`src/rtl/plot_arbiter_pkg.sv`:
```
// Shared definitions for the frame-buffer plot arbiter: FSM encoding, colour codes
// and the default tile size. Optional full-screen clear is enabled by PLOT_ARBITER_CLEAR_EN.
package plot_arbiter_pkg;

  typedef enum logic [1:0] {
    IDLE  = 2'd0,
    DRAW  = 2'd1,
    DONE  = 2'd2,
    CLEAR = 2'd3
  } state_t;

  // Colour codes shared with the game controller's colour select.
  localparam logic [2:0] BLACK  = 3'd0;
  localparam logic [2:0] PLAYER = 3'd1;
  localparam logic [2:0] ICE    = 3'd2;

  localparam int DEFAULT_TILE_LOG2 = 2;

endpackage

```
`src/rtl/plot_arbiter_rr_arbiter.sv`:
```
// Combinational round-robin pick: the first asserted request at or after ptr_i
// (wrapping modulo NREQ) wins.
module rr_arbiter #(
  parameter int NREQ = 3,
  parameter int PW   = (NREQ > 1) ? $clog2(NREQ) : 1
) (
  input  logic [NREQ-1:0] req_i,
  input  logic [PW-1:0]   ptr_i,
  output logic [NREQ-1:0] winner_o,
  output logic [PW-1:0]   winner_idx_o,
  output logic            any_req_o
);

  logic          found;
  logic [PW-1:0] cand;

  always_comb begin
    winner_o     = '0;
    winner_idx_o = '0;
    found        = 1'b0;
    cand         = '0;
    for (int i = 0; i < NREQ; i++) begin
      cand = PW'((int'(ptr_i) + i) % NREQ);
      if (!found && req_i[cand]) begin
        found           = 1'b1;
        winner_o[cand]  = 1'b1;
        winner_idx_o    = cand;
      end
    end
  end

  assign any_req_o = |req_i;

endmodule

```
`src/rtl/plot_arbiter.sv`:
```
// Round-robin owner of the VGA write port: latches one requester's tile and plots it
// pixel by pixel. Define PLOT_ARBITER_CLEAR_EN to add the full-screen clear sweep.
module plot_arbiter
  import plot_arbiter_pkg::*;
#(
  parameter int NREQ      = 3,
  parameter int TILE_LOG2 = DEFAULT_TILE_LOG2,
  parameter int TXW       = 5,
  parameter int TYW       = 5,
  parameter int XW        = 8,
  parameter int YW        = 7,
  parameter int CW        = 3
`ifdef PLOT_ARBITER_CLEAR_EN
  ,
  parameter int SCR_W     = 160,
  parameter int SCR_H     = 120
`endif
) (
  input  logic              clk,
  input  logic              reset,
  input  logic [NREQ-1:0]   req,
  input  logic [NREQ*TXW-1:0] tile_x,
  input  logic [NREQ*TYW-1:0] tile_y,
  input  logic [NREQ*CW-1:0]  color,
  output logic [NREQ-1:0]   grant,
  output logic [NREQ-1:0]   done,
  output logic [XW-1:0]     vga_x,
  output logic [YW-1:0]     vga_y,
  output logic [CW-1:0]     vga_color,
  output logic              vga_plot,
  output logic              busy,
`ifdef PLOT_ARBITER_CLEAR_EN
  input  logic              clear_req,
  output logic              clear_done,
`endif
  output state_t            dbg_state
);

  localparam int PW  = (NREQ > 1) ? $clog2(NREQ) : 1;
  localparam int XCW = TXW + TILE_LOG2;
  localparam int YCW = TYW + TILE_LOG2;

  state_t                state_q, state_d;
  logic [PW-1:0]         ptr_q, ptr_d;
  logic [PW-1:0]         win_idx_q, win_idx_d;
  logic [NREQ-1:0]       grant_q, grant_d;
  logic [TXW-1:0]        tx_q, tx_d;
  logic [TYW-1:0]        ty_q, ty_d;
  logic [CW-1:0]         col_q, col_d;
  logic [TILE_LOG2-1:0]  px_q, px_d;
  logic [TILE_LOG2-1:0]  py_q, py_d;
  logic                  clear_mode_q, clear_mode_d;
`ifdef PLOT_ARBITER_CLEAR_EN
  logic [XW-1:0]         cx_q, cx_d;
  logic [YW-1:0]         cy_q, cy_d;
`endif

  logic [NREQ-1:0]       arb_onehot;
  logic [PW-1:0]         arb_idx;
  logic                  arb_any;

  logic [TXW-1:0]        tx_arr [NREQ];
  logic [TYW-1:0]        ty_arr [NREQ];
  logic [CW-1:0]         col_arr [NREQ];

  logic [XCW-1:0]        x_cat;
  logic [YCW-1:0]        y_cat;
  logic [XW-1:0]         x_tile;
  logic [YW-1:0]         y_tile;

  for (genvar g = 0; g < NREQ; g++) begin : g_unpack
    assign tx_arr[g]  = tile_x[g*TXW +: TXW];
    assign ty_arr[g]  = tile_y[g*TYW +: TYW];
    assign col_arr[g] = color[g*CW +: CW];
  end

  rr_arbiter #(.NREQ(NREQ), .PW(PW)) u_rr (
    .req_i        (req),
    .ptr_i        (ptr_q),
    .winner_o     (arb_onehot),
    .winner_idx_o (arb_idx),
    .any_req_o    (arb_any)
  );

  // Pixel address is the tile coordinate with the in-tile offset appended as LSBs.
  assign x_cat = {tx_q, px_q};
  assign y_cat = {ty_q, py_q};

  if (XCW >= XW) begin : g_x_trunc
    assign x_tile = x_cat[XW-1:0];
  end else begin : g_x_ext
    assign x_tile = {{(XW-XCW){1'b0}}, x_cat};
  end

  if (YCW >= YW) begin : g_y_trunc
    assign y_tile = y_cat[YW-1:0];
  end else begin : g_y_ext
    assign y_tile = {{(YW-YCW){1'b0}}, y_cat};
  end

  always_ff @(posedge clk) begin
    if (reset) begin
      state_q      <= IDLE;
      ptr_q        <= '0;
      win_idx_q    <= '0;
      grant_q      <= '0;
      tx_q         <= '0;
      ty_q         <= '0;
      col_q        <= '0;
      px_q         <= '0;
      py_q         <= '0;
      clear_mode_q <= 1'b0;
`ifdef PLOT_ARBITER_CLEAR_EN
      cx_q         <= '0;
      cy_q         <= '0;
`endif
    end else begin
      state_q      <= state_d;
      ptr_q        <= ptr_d;
      win_idx_q    <= win_idx_d;
      grant_q      <= grant_d;
      tx_q         <= tx_d;
      ty_q         <= ty_d;
      col_q        <= col_d;
      px_q         <= px_d;
      py_q         <= py_d;
      clear_mode_q <= clear_mode_d;
`ifdef PLOT_ARBITER_CLEAR_EN
      cx_q         <= cx_d;
      cy_q         <= cy_d;
`endif
    end
  end

  always_comb begin
    state_d      = state_q;
    ptr_d        = ptr_q;
    win_idx_d    = win_idx_q;
    grant_d      = grant_q;
    tx_d         = tx_q;
    ty_d         = ty_q;
    col_d        = col_q;
    px_d         = px_q;
    py_d         = py_q;
    clear_mode_d = clear_mode_q;
`ifdef PLOT_ARBITER_CLEAR_EN
    cx_d         = cx_q;
    cy_d         = cy_q;
`endif
    case (state_q)
      IDLE: begin
`ifdef PLOT_ARBITER_CLEAR_EN
        if (clear_req) begin
          state_d      = CLEAR;
          clear_mode_d = 1'b1;
          cx_d         = '0;
          cy_d         = '0;
        end else
`endif
        if (arb_any) begin
          state_d      = DRAW;
          clear_mode_d = 1'b0;
          win_idx_d    = arb_idx;
          grant_d      = arb_onehot;
          tx_d         = tx_arr[arb_idx];
          ty_d         = ty_arr[arb_idx];
          col_d        = col_arr[arb_idx];
          px_d         = '0;
          py_d         = '0;
        end
      end
      DRAW: begin
        px_d = px_q + 1'b1;
        if (px_q == '1) begin
          py_d = py_q + 1'b1;
          if (py_q == '1) state_d = DONE;
        end
      end
      DONE: begin
        state_d = IDLE;
        // A clear sweep leaves the fairness pointer where it was.
        if (!clear_mode_q) begin
          ptr_d = (win_idx_q == PW'(NREQ-1)) ? '0 : win_idx_q + 1'b1;
        end
      end
`ifdef PLOT_ARBITER_CLEAR_EN
      CLEAR: begin
        cx_d = cx_q + 1'b1;
        if (cx_q == XW'(SCR_W-1)) begin
          cx_d = '0;
          cy_d = cy_q + 1'b1;
          if (cy_q == YW'(SCR_H-1)) state_d = DONE;
        end
      end
`endif
      default: state_d = IDLE;
    endcase
  end

  always_comb begin
    grant     = '0;
    done      = '0;
    vga_plot  = 1'b0;
    vga_x     = '0;
    vga_y     = '0;
    vga_color = '0;
`ifdef PLOT_ARBITER_CLEAR_EN
    clear_done = 1'b0;
`endif
    case (state_q)
      DRAW: begin
        grant     = grant_q;
        vga_plot  = 1'b1;
        vga_x     = x_tile;
        vga_y     = y_tile;
        vga_color = col_q;
      end
      DONE: begin
        if (!clear_mode_q) done = grant_q;
`ifdef PLOT_ARBITER_CLEAR_EN
        else clear_done = 1'b1;
`endif
      end
`ifdef PLOT_ARBITER_CLEAR_EN
      CLEAR: begin
        vga_plot  = 1'b1;
        vga_x     = cx_q;
        vga_y     = cy_q;
        vga_color = CW'(BLACK);
      end
`endif
      default: ;
    endcase
  end

  assign busy      = (state_q != IDLE);
  assign dbg_state = state_q;

endmodule

```
`config.mk`:
```
export PLATFORM = ihp-sg13g2
export DESIGN_NAME = plot_arbiter
export DESIGN_NICKNAME = d
export VERILOG_FILES = /design/src/rtl/plot_arbiter_pkg.sv /design/src/rtl/plot_arbiter_rr_arbiter.sv /design/src/rtl/plot_arbiter.sv
export SDC_FILE = /design/constraint.sdc
export NUM_CORES = 1
export LEC_CHECK = 0
export BUFFER_PORTS_ARGS = -buffer_cell sg13g2_buf_2
export CAP_MARGIN = 20
export CORE_MARGIN = 25
export CORE_UTILIZATION = 53
export CTS_CLUSTER_DIAMETER = 40
export DETAILED_ROUTE_END_ITERATION = 10
export HOLD_SLACK_MARGIN = 0.08
export PLACE_DENSITY = 0.93
export SLEW_MARGIN = 30
export SYNTH_ARGS = -nofsm -noshare
export SYNTH_HDL_FRONTEND = slang
export SYNTH_SLANG_ARGS = --single-unit
```
`constraint.sdc`:
```
create_clock -name clk -period 1.25 [get_ports clk]
set_input_delay 0.0625 -clock clk [delete_from_list [all_inputs] [get_ports clk]]
set_output_delay 0.0625 -clock clk [all_outputs]
set_load 0.01 [all_outputs]
```
==> results of run 1 <==
worst max-delay path by stage:
stage | startpoint | end | slack, ns
3_3_place_gp | dbg_state[0]$_SDFFE_PP0P_ | vga_y[6] | 0.16
5_1_grt | ptr_q[1]$_SDFFE_PP0P_ | ty_q[1]$_SDFFE_PP0P_ | 0.004
6_report | ptr_q[0]$_SDFFE_PP0P_ | ty_q[4]$_SDFFE_PP0P_ | 0.11
4_1_cts | dbg_state[0]$_SDFFE_PP0P_ | vga_color[0] | 0.06
3_5_place_dp | ptr_q[0]$_SDFFE_PP0P_ | ty_q[4]$_SDFFE_PP0P_ | 0.13
2_1_floorplan | dbg_state[1]$_SDFFE_PP0P_ | col_q[0]$_SDFFE_PP0P_ | 0.34
layer usage:
metal,GRT usage,vias to the layer above,part of all wire,wire (microns)
Metal5,0,-,0,0
Metal4,0,0,0.044,404
Metal3,0.111,88,0.44,4050
Metal2,0.179,996,0.51,4710
Metal1,-,1154,-,-
cell type report:
class / count / area share
inverters: 8 / 0.0103
clock buffers: 5 / 0.0164
tie cells: 25 / 0.0411
multi-input cells: 212 / 0.471
repair buffers: 99 / 0.195
flip-flops and latches: 24 / 0.266
where the power goes:
group | internal [W] | total (W) | switching, W
sequential | 0.00109 | 0.00111 | 0.0000195
clock | 0.000148 | 0.000315 | 0.000167
combinational | 0.000134 | 0.000286 | 0.000152
cells by family after synthesis:
logic type | share of synthesized area
AO/OA/AOI/OAI | 0.261
other | 0.00409
AND/OR/NAND/NOR | 0.320
buffers and inverters | 0.0783
multiplexers | 0.00512
flip-flops | 0.332
registers in the layout, summed over array words and instances, names as in the netlist:
name and count:
tx_q 5, py_q 2, ptr_q 2, dbg_state 2, col_q 3, px_q 2, ty_q 5, grant_q 1
win_idx_q 2
placed cells by master (no fill, tap or decap), types with 2 or more instances in the layout:
master	count
dfrbpq_1	23
nand4_1	2
buf_1	24
inv_1	7
tiehi	24
buf_4	6
nor3_1	4
nor2_1	19
nor3_2	2
and2_1	39
o21ai_1	31
buf_2	74
a21oi_1	34
a22oi_1	27
nand2b_1	5
nand3b_1	28
nand2_1	7
nor2b_1	5
what timing repair did:
| item | 4_1_cts | 5_1_grt |
|---|---|---|
| setup endpoints to repair | 12 | 8 |
| pin swaps | 0 | 0 |
| gates resized for setup | 1 | 1 |
| setup buffers | 1 | 0 |
critical path, stage by stage, from the launching register on:
cell and delay (ns):
dfrbpq_1 0.23, nor2b_1 0.11, o21ai_1 0.27, buf_2 0.20, a22oi_1 0.09, o21ai_1 0.10
stage by stage:
step	total power [W]	hold slack, ns	cell area [sq um]	worst slack [ns]	instances
after floorplan	0.00129	0.174	3710	0.341	293
after global routing	0.00178	0.118	4420	0.00387	373
final	0.00171	0.113	4420	0.113	373
after global placement	0.00139	0.287	4330	0.159	367
after detailed placement	0.00140	0.294	4330	0.126	367
after CTS	0.00170	0.111	4420	0.0604	373
==> flow_summary_export.csv, run 1 <==
group,metric,value,unit
die,die_h,132,microns
timing,slew_headroom,0.875,
yosys,synth_area_leaders,"dfrbpq_1, nand3b_1, and2_1",
clock_network,postCtsHoldBufs,0,
hold_path,worstHoldEndpoint,"tx_q[1]$_SDFFE_PP0P_",
critical_path,crit_arrival,1.20,ns
clock_network,clock_sinks,24,
clock_network,clockRootBuffer,"buf_4",
clock_network,cts.htree.levels,2,
yosys,yosysTopAreaCell,"dfrbpq_1",
global_routing,grt_pass1_wl,14.1,mm
detailed_routing,routed_wl,9.17,mm
detailed_routing,drt-vias-per-instance,6.00,
yosys,yosysMostFrequentCell,"and2_1",
critical_path,required,1.32,ns
critical_path,reg2reg_slack,0.11,ns
yosys,synth_area_per_cell,13.1,sq um
placed_design,gp_congestion,0.524,
timing,tightestPinTransition,0.313,ns
detailed_routing,drt_iter0_drc,180,
yosys,ys_warn_count,1,
layout,final_util,0.686,
clock_network,cts_tree,"built",
die,io_pins,72,
detailed_routing,firstDrtPassIters,4,
job,drv_cap,0,
status,status,"finished clean",
layout,final_nets,419,
die,core_area,6440,sq um
power_and_ir_drop,p_per_area,387,nW/um^2
timing,final-setup-viol-count,0,
detailed_routing,vias,2238,
die,initial_core_util,0.551,
global_routing,gr-usage-all-layers,0.0705,
timing,finalHoldViolCount,0,
global_routing,antenna_found_initial,0,
timing,skew,0.00332,ns
critical_path,cp-start-kind,"register",
clock_network,cts_max_path_buffers,2,
hold_path,min_from,"reset",
timing,finalSetupTns,0,ns
die,dieArea,17400,sq um
power_and_ir_drop,leakage,147,nW
detailed_routing,wl_per_cell,24.6,microns
placed_design,io_buffer_count,70,
critical_path,worst-r2r-cell-count,5,
layout,syn_to_final_growth,24.6,%
yosys,synth_cell_type_count,29,
detailed_routing,drtAntennaViolNets,0,
yosys,synth_top_area_share,0.332,
yosys,ys_seq_area_frac,0.332,
layout,drive_above_1_share,0.236,
critical_path,rr_endpoint,"ty_q[4]$_SDFFE_PP0P_",
die,n_tap_cell,0,
die,die_x,132,microns
global_routing,grt-ovfl-total,0,
yosys,syn_inst,270,
layout,n_antenna_cell,0,
clock_network,clk_pin_slew,0.05,ns
layout,multi_input_area,2080,sq um
hold_path,hold_class,"in -> reg",
clock_network,numCtsBuffers,5,
layout,fillers,344,
timing,drv_fanout,0,
layout,seq_area,1180,sq um
placed_design,hpwlAfterDp,7.73,mm
hold_path,whs_path_depth,3,
power_and_ir_drop,vdd_drop_max,0.00233,V
yosys,synth_seq_cells,24,
timing,fin_crit,1.14,ns
timing,timing.final.crit_share,0.909,
timing,slew_violations,0,
clock_network,clk_latency,0.19,ns
critical_path,cp-end-kind,"register",
critical_path,cp_max_fo,8,
yosys,synth_common_cells,"and2_1, a21oi_1, o21ai_1",
global_routing,grt_max_degree,9,
timing,rsz0062_at_grt,"false",
critical_path,worstSetupPathType,"reg -> reg",
timing,max_freq,880,MHz
global_routing,grt_pass1_vias,2259,
yosys,synth_flop_cell,"dfrbpq_1",
critical_path,reg2reg_from,"ptr_q[0]$_SDFFE_PP0P_",
detailed_routing,drc,0,
yosys,mappedNetlistArea,3550,sq um
die,fp-row-count,21,
No activity file was read; power rests on OpenSTA's default activity.
==> run 2: changes to the inputs <==
==> constraint.sdc (replaced) <==
create_clock -name clk -period 1.25 [get_ports clk]
set_input_delay 0.125 -clock clk [delete_from_list [all_inputs] [get_ports clk]]
set_output_delay 0.125 -clock clk [all_outputs]
set_load 0.01 [all_outputs]
==> run 2 against run 1 <==
  * Via count up 2.0%
  * Worst setup slack worse by 0.049 ns
  * First-iteration DRC count up 16%
  * Cell count up 1.1%
  * Critical path depth up 1
  * Sequential share of layout area down 0.42 points
  * Die area unchanged
  * Final area up 1.6%
==> flow_summary_export.csv, run 2 (synthesis gave the netlist of run 1 again) <==
group,metric,value,unit
timing,slew_violations,0,
die,io_pins,72,
power_and_ir_drop,leakage,147,nW
die,fp-row-count,21,
clock_network,clk_pin_slew,0.04,ns
critical_path,required,1.31,ns
clock_network,postCtsHoldBufs,0,
global_routing,grt_max_degree,9,
die,core_area,6440,sq um
placed_design,io_buffer_count,70,
critical_path,reg2reg_slack,0.06,ns
detailed_routing,drtAntennaViolNets,0,
clock_network,clockRootBuffer,"buf_4",
placed_design,hpwlAfterDp,7.66,mm
critical_path,timing.critical_path.cells,"buf_2 -> nand2b_2 -> a21oi_2 -> buf_2 -> o21ai_1 -> o21ai_1",
layout,final_common_cell,"buf_2",
critical_path,cp-start-kind,"register",
layout,drive_above_1_share,0.244,
die,dieArea,17400,sq um
layout,instances_no_fill,377,
detailed_routing,drc,0,
timing,final-setup-viol-count,0,
job,drv_cap,0,
clock_network,clock_sinks,24,
clock_network,cts_max_path_buffers,2,
global_routing,gr-usage-all-layers,0.0706,
status,status,"finished clean",
detailed_routing,firstDrtPassIters,4,
placed_design,gp_congestion,0.523,
power_and_ir_drop,finalPower,0.00171,W
layout,layout_common_cells,"buf_2, and2_1, a21oi_1, o21ai_1, nand3b_1",
die,initial_core_util,0.551,
layout,seq_area,1180,sq um
layout,n_antenna_cell,0,
layout,fillers,338,
clock_network,clk_latency,0.19,ns
global_routing,grt_pass1_wl,14.0,mm
timing,slew_headroom,0.882,
detailed_routing,routed_wl,9.19,mm
layout,reg.largest.list,"tx_q x5, ty_q x5, col_q x3",
hold_path,hold_class,"in -> reg",
die,n_tap_cell,0,
timing,max_freq,844,MHz
detailed_routing,drt_iter0_drc,209,
layout,multi_input_area,2080,sq um
global_routing,grt-ovfl-total,0,
layout,syn_to_final_growth,26.6,%
timing,drv_fanout,0,
die,die_h,132,microns
power_and_ir_drop,p_per_area,380,nW/um^2
detailed_routing,drt-vias-per-instance,6.05,
critical_path,worstSetupPathType,"reg -> reg",
timing,tightestPinTransition,0.297,ns
power_and_ir_drop,vdd_drop_max,0.00316,V
timing,skew,0.00287,ns
detailed_routing,wl_per_cell,24.4,microns
detailed_routing,vias,2282,
timing,timing.final.crit_share,0.948,
clock_network,cts.htree.levels,2,
placed_design,place_inst,368,
critical_path,slowest_stage,"dfrbpq_1",
critical_path,crit_arrival,1.24,ns
global_routing,grt_pass1_vias,2189,
clock_network,cts_tree,"built",
global_routing,antenna_found_initial,0,
clock_network,numCtsBuffers,5,
critical_path,cp_top_family,"compound AO/OA/AOI/OAI gates",
timing,fin_crit,1.19,ns
critical_path,critPathMaxStageDelay,0.22,ns
critical_path,cp_max_fo,8,
die,die_x,132,microns
timing,finalHoldViolCount,0,
critical_path,cp-end-kind,"register",
layout,final_util,0.697,
critical_path,path_buf_inv,2,
layout,final_nets,423,
-- run 2: cell types whose count changed in the layout (fill, tap and decap cells not counted), sizes merged --
cell / change
buf: +4
-- run 2: final cells by class --
class / instances / share of cell area
clock buffer: 5 / 0.0162
inverter: 8 / 0.0101
multi-input combinational: 212 / 0.464
sequential: 24 / 0.262
tie: 25 / 0.0404
timing repair buffer: 103 / 0.207
-- run 2: worst reg2reg max path, stage delays in order (launching register included) --
cell and delay (ns):
dfrbpq_1 0.22, buf_2 0.11, nand2b_2 0.17, a21oi_2 0.17, buf_2 0.18, o21ai_1 0.09
o21ai_1 0.11
-- run 2: per-layer routing --
layer | global-route usage | up-vias | routed length [microns]
Metal3 | 0.108 | 96 | 3980
Metal5 | 0 | - | 0
Metal2 | 0.183 | 1021 | 4720
Metal4 | 0 | 0 | 487
Metal1 | - | 1165 | -
-- run 2: worst paths after layout --
kind	startpoint	endpoint	cells past startpoint
worst min register to register	col_q[2]$_SDFFE_PP0P_	col_q[2]$_SDFFE_PP0P_	2
worst max-delay path	ptr_q[0]$_SDFFE_PP0P_	col_q[1]$_SDFFE_PP0P_	6
worst min-delay path	reset	grant_q[0]$_SDFFE_PP0P_	2
worst max register to register	ptr_q[0]$_SDFFE_PP0P_	col_q[1]$_SDFFE_PP0P_	6
-- run 2: power breakdown --
part           switching, W  internal, W
sequential        0.0000185      0.00109
clock              0.000157     0.000147
combinational      0.000153     0.000141
-- run 2: timing repair --
action	4_1_cts	5_1_grt
setup endpoints to repair	7	15
setup buffers	0	4
hold endpoints to repair	0	0
pin swaps	0	3
gates resized for setup	1	1
-- run 2: through the flow --
step                hold WS (ns)    TNS [ns]  worst slack [ns]  cell area (sq um)
floorplan                  0.236           0             0.341               3710
global placement           0.283           0             0.182               4380
detailed placement         0.285           0            0.0985               4380
CTS                       0.0865           0            0.0323               4460
global route              0.0887  -0.0000849        -0.0000849               4490
finish                    0.0905           0            0.0649               4490
==> run 3: changes to the inputs <==
CELL_PAD_IN_SITES_DETAIL_PLACEMENT = 2   (was unset)
CELL_PAD_IN_SITES_GLOBAL_PLACEMENT = 2   (was unset)
CORE_UTILIZATION = 31   (was 53)
==> run 3 against run 2 <==
  * Clock-buffer cell count unchanged
  * First-iteration DRC count shrank 3.3%
  * Final area increased by 0.36%
  * Fmax grew 3.7%
  * Worst hold slack improved by 0.083 ns
  * Clock skew about the same
  * Global-route usage is 0.69 points lower
  * Combinational power is 4% higher
  * Largest cell class unchanged
  * Largest power group unchanged
  * Highest routed layer unchanged
==> flow_summary_export.csv, run 3 (synthesis gave the netlist of run 1 again) <==
group,metric,value,unit
status,status,"finished clean",
die,n_tap_cell,0,
clock_network,postCtsHoldBufs,0,
layout,final_cell_area,4510,sq um
timing,skew,0.00259,ns
timing,fin_crit,1.14,ns
detailed_routing,firstDrtPassIters,4,
timing,slew_violations,0,
layout,reg.largest.list,"tx_q x5, ty_q x5, col_q x3",
die,io_pins,72,
layout,layout_common_cells,"buf_2, and2_1, a21oi_1, o21ai_1, nand3b_1",
layout,n_antenna_cell,0,
die,die_h,157,microns
power_and_ir_drop,switching_power,0.000356,W
global_routing,grt_pass1_wl,17.4,mm
detailed_routing,routed_wl,11.4,mm
clock_network,clk_latency,0.19,ns
timing,max_freq,875,MHz
layout,instances_no_fill,379,
hold_path,worstHoldEndpoint,"grant_q[0]$_SDFFE_PP0P_",
critical_path,reg2reg_slack,0.11,ns
layout,final_common_cell,"buf_2",
layout,final_nets,425,
clock_network,cts_max_path_buffers,2,
placed_design,hpwlAfterDp,9.50,mm
detailed_routing,drt_iter0_drc,202,
layout,seq_area,1180,sq um
hold_path,hold_class,"in -> reg",
layout,drive_above_1_share,0.245,
die,core_area,10800,sq um
detailed_routing,drt-vias-per-instance,5.89,
clock_network,clock_sinks,24,
clock_network,cts_tree,"built",
timing,hold_ws,0.173,ns
placed_design,gp_congestion,0.540,
critical_path,cp_max_fo,8,
power_and_ir_drop,p_per_area,385,nW/um^2
die,dieArea,24600,sq um
timing,tightestPinTransition,0.224,ns
global_routing,grt-ovfl-total,0,
power_and_ir_drop,p_clk_frac,0.184,
global_routing,gr-usage-all-layers,0.0637,
timing,final-setup-viol-count,0,
power_and_ir_drop,leakage,399,nW
hold_path,min_from,"req[0]",
placed_design,placed_area,4410,sq um
critical_path,cp-end-kind,"register",
clock_network,numCtsBuffers,5,
critical_path,reg2reg_from,"ptr_q[0]$_SDFFE_PP0P_",
timing,timing.final.crit_share,0.914,
timing,finalHoldViolCount,0,
layout,multi_input_area,2080,sq um
detailed_routing,drtAntennaViolNets,0,
hold_path,whs_path_depth,3,
timing,slew_headroom,0.911,
power_and_ir_drop,power_frac_seq,0.639,
critical_path,rr_endpoint,"tx_q[3]$_SDFFE_PP0P_",
critical_path,worstSetupPathType,"reg -> reg",
timing,drv_fanout,0,
detailed_routing,drc,0,
global_routing,grt_max_degree,9,
power_and_ir_drop,switching_share,0.205,
placed_design,place_inst,371,
clock_network,clockRootBuffer,"buf_4",
layout,fillers,799,
global_routing,grt_pass1_vias,2444,
power_and_ir_drop,combPwrFrac,0.177,
detailed_routing,wl_per_cell,30.0,microns
clock_network,cts.htree.levels,2,
power_and_ir_drop,power.internal,0.00138,W
global_routing,antenna_found_initial,0,
critical_path,cp-start-kind,"register",
placed_design,io_buffer_count,70,
die,die_x,157,microns
layout,syn_to_final_growth,27.1,%
job,drv_cap,0,
critical_path,crit_arrival,1.21,ns
die,initial_core_util,0.328,
detailed_routing,vias,2232,
critical_path,required,1.32,ns
clock_network,clk_pin_slew,0.05,ns
power_and_ir_drop,vdd_drop_max,0.00456,V
die,fp-row-count,27,
critical_path,worst-r2r-cell-count,6,
run 3: cell count changes in the layout (fill, tap and decap cells not counted):
| cell | before | now |
|---|---|---|
| buf_1 | 24 | 25 |
| buf_2 | 75 | 76 |
run 3: worst max-delay path: stages, from the launching register on:
cell      delay (ns)
dfrbpq_1        0.25
buf_1           0.16
inv_1           0.14
buf_4           0.13
a22oi_1         0.10
a22oi_1         0.11
o21ai_1         0.12
run 3: timing repair:
action,CTS,global route
endpoints found under the setup margin,18,16
resized for setup,2,1
setup buffers,0,3
run 3: metal layers:
layer,vias up,routed length [microns],track usage
Metal4,0,187,0
Metal2,1041,6600,0.177
Metal3,27,4580,0.0884
Metal1,1164,-,-
Metal5,-,0,0
run 3: layout make-up:
class	count	area share
multi-input cells	212	0.462
clock buffers	5	0.0161
tie cells	25	0.0403
repair buffers	105	0.210
inverters	8	0.0101
flip-flops and latches	24	0.261
run 3: stage by stage:
| stage | setup WS (ns) | utilization | TNS [ns] | power [W] |
|---|---|---|---|---|
| floorplan | 0.341 | - | 0 | 0.00129 |
| global placement | 0.150 | 0.407 | 0 | 0.00141 |
| detailed placement | 0.122 | 0.407 | 0 | 0.00142 |
| CTS | 0.0295 | 0.414 | 0 | 0.00174 |
| global route | -0.00467 | 0.416 | -0.00467 | 0.00182 |
| finish | 0.107 | 0.416 | 0 | 0.00173 |
run 3: power by group through the flow:
| stage | sequential, W | clock [W] | combinational (W) |
|---|---|---|---|
| finish | 0.00111 | 0.000319 | 0.000307 |
| global placement | 0.00112 | 0 | 0.000291 |
| CTS | 0.00111 | 0.000328 | 0.000305 |
| detailed placement | 0.00112 | 0 | 0.000302 |
| global route | 0.00111 | 0.000361 | 0.000343 |
| floorplan | 0.00111 | 0 | 0.000172 |
run 3: how the worst max path moves through the flow:
stage	cells past startpoint	slack (ns)	end	start
2_1_floorplan	6	0.34	col_q[0]$_SDFFE_PP0P_	dbg_state[1]$_SDFFE_PP0P_
3_3_place_gp	5	0.15	vga_y[6]	dbg_state[0]$_SDFFE_PP0P_
3_5_place_dp	6	0.12	tx_q[3]$_SDFFE_PP0P_	ptr_q[0]$_SDFFE_PP0P_
4_1_cts	5	0.03	vga_x[6]	dbg_state[0]$_SDFFE_PP0P_
5_1_grt	4	-0.005	vga_x[1]	dbg_state[0]$_SDFFE_PP0P_
6_report	6	0.11	tx_q[3]$_SDFFE_PP0P_	ptr_q[0]$_SDFFE_PP0P_
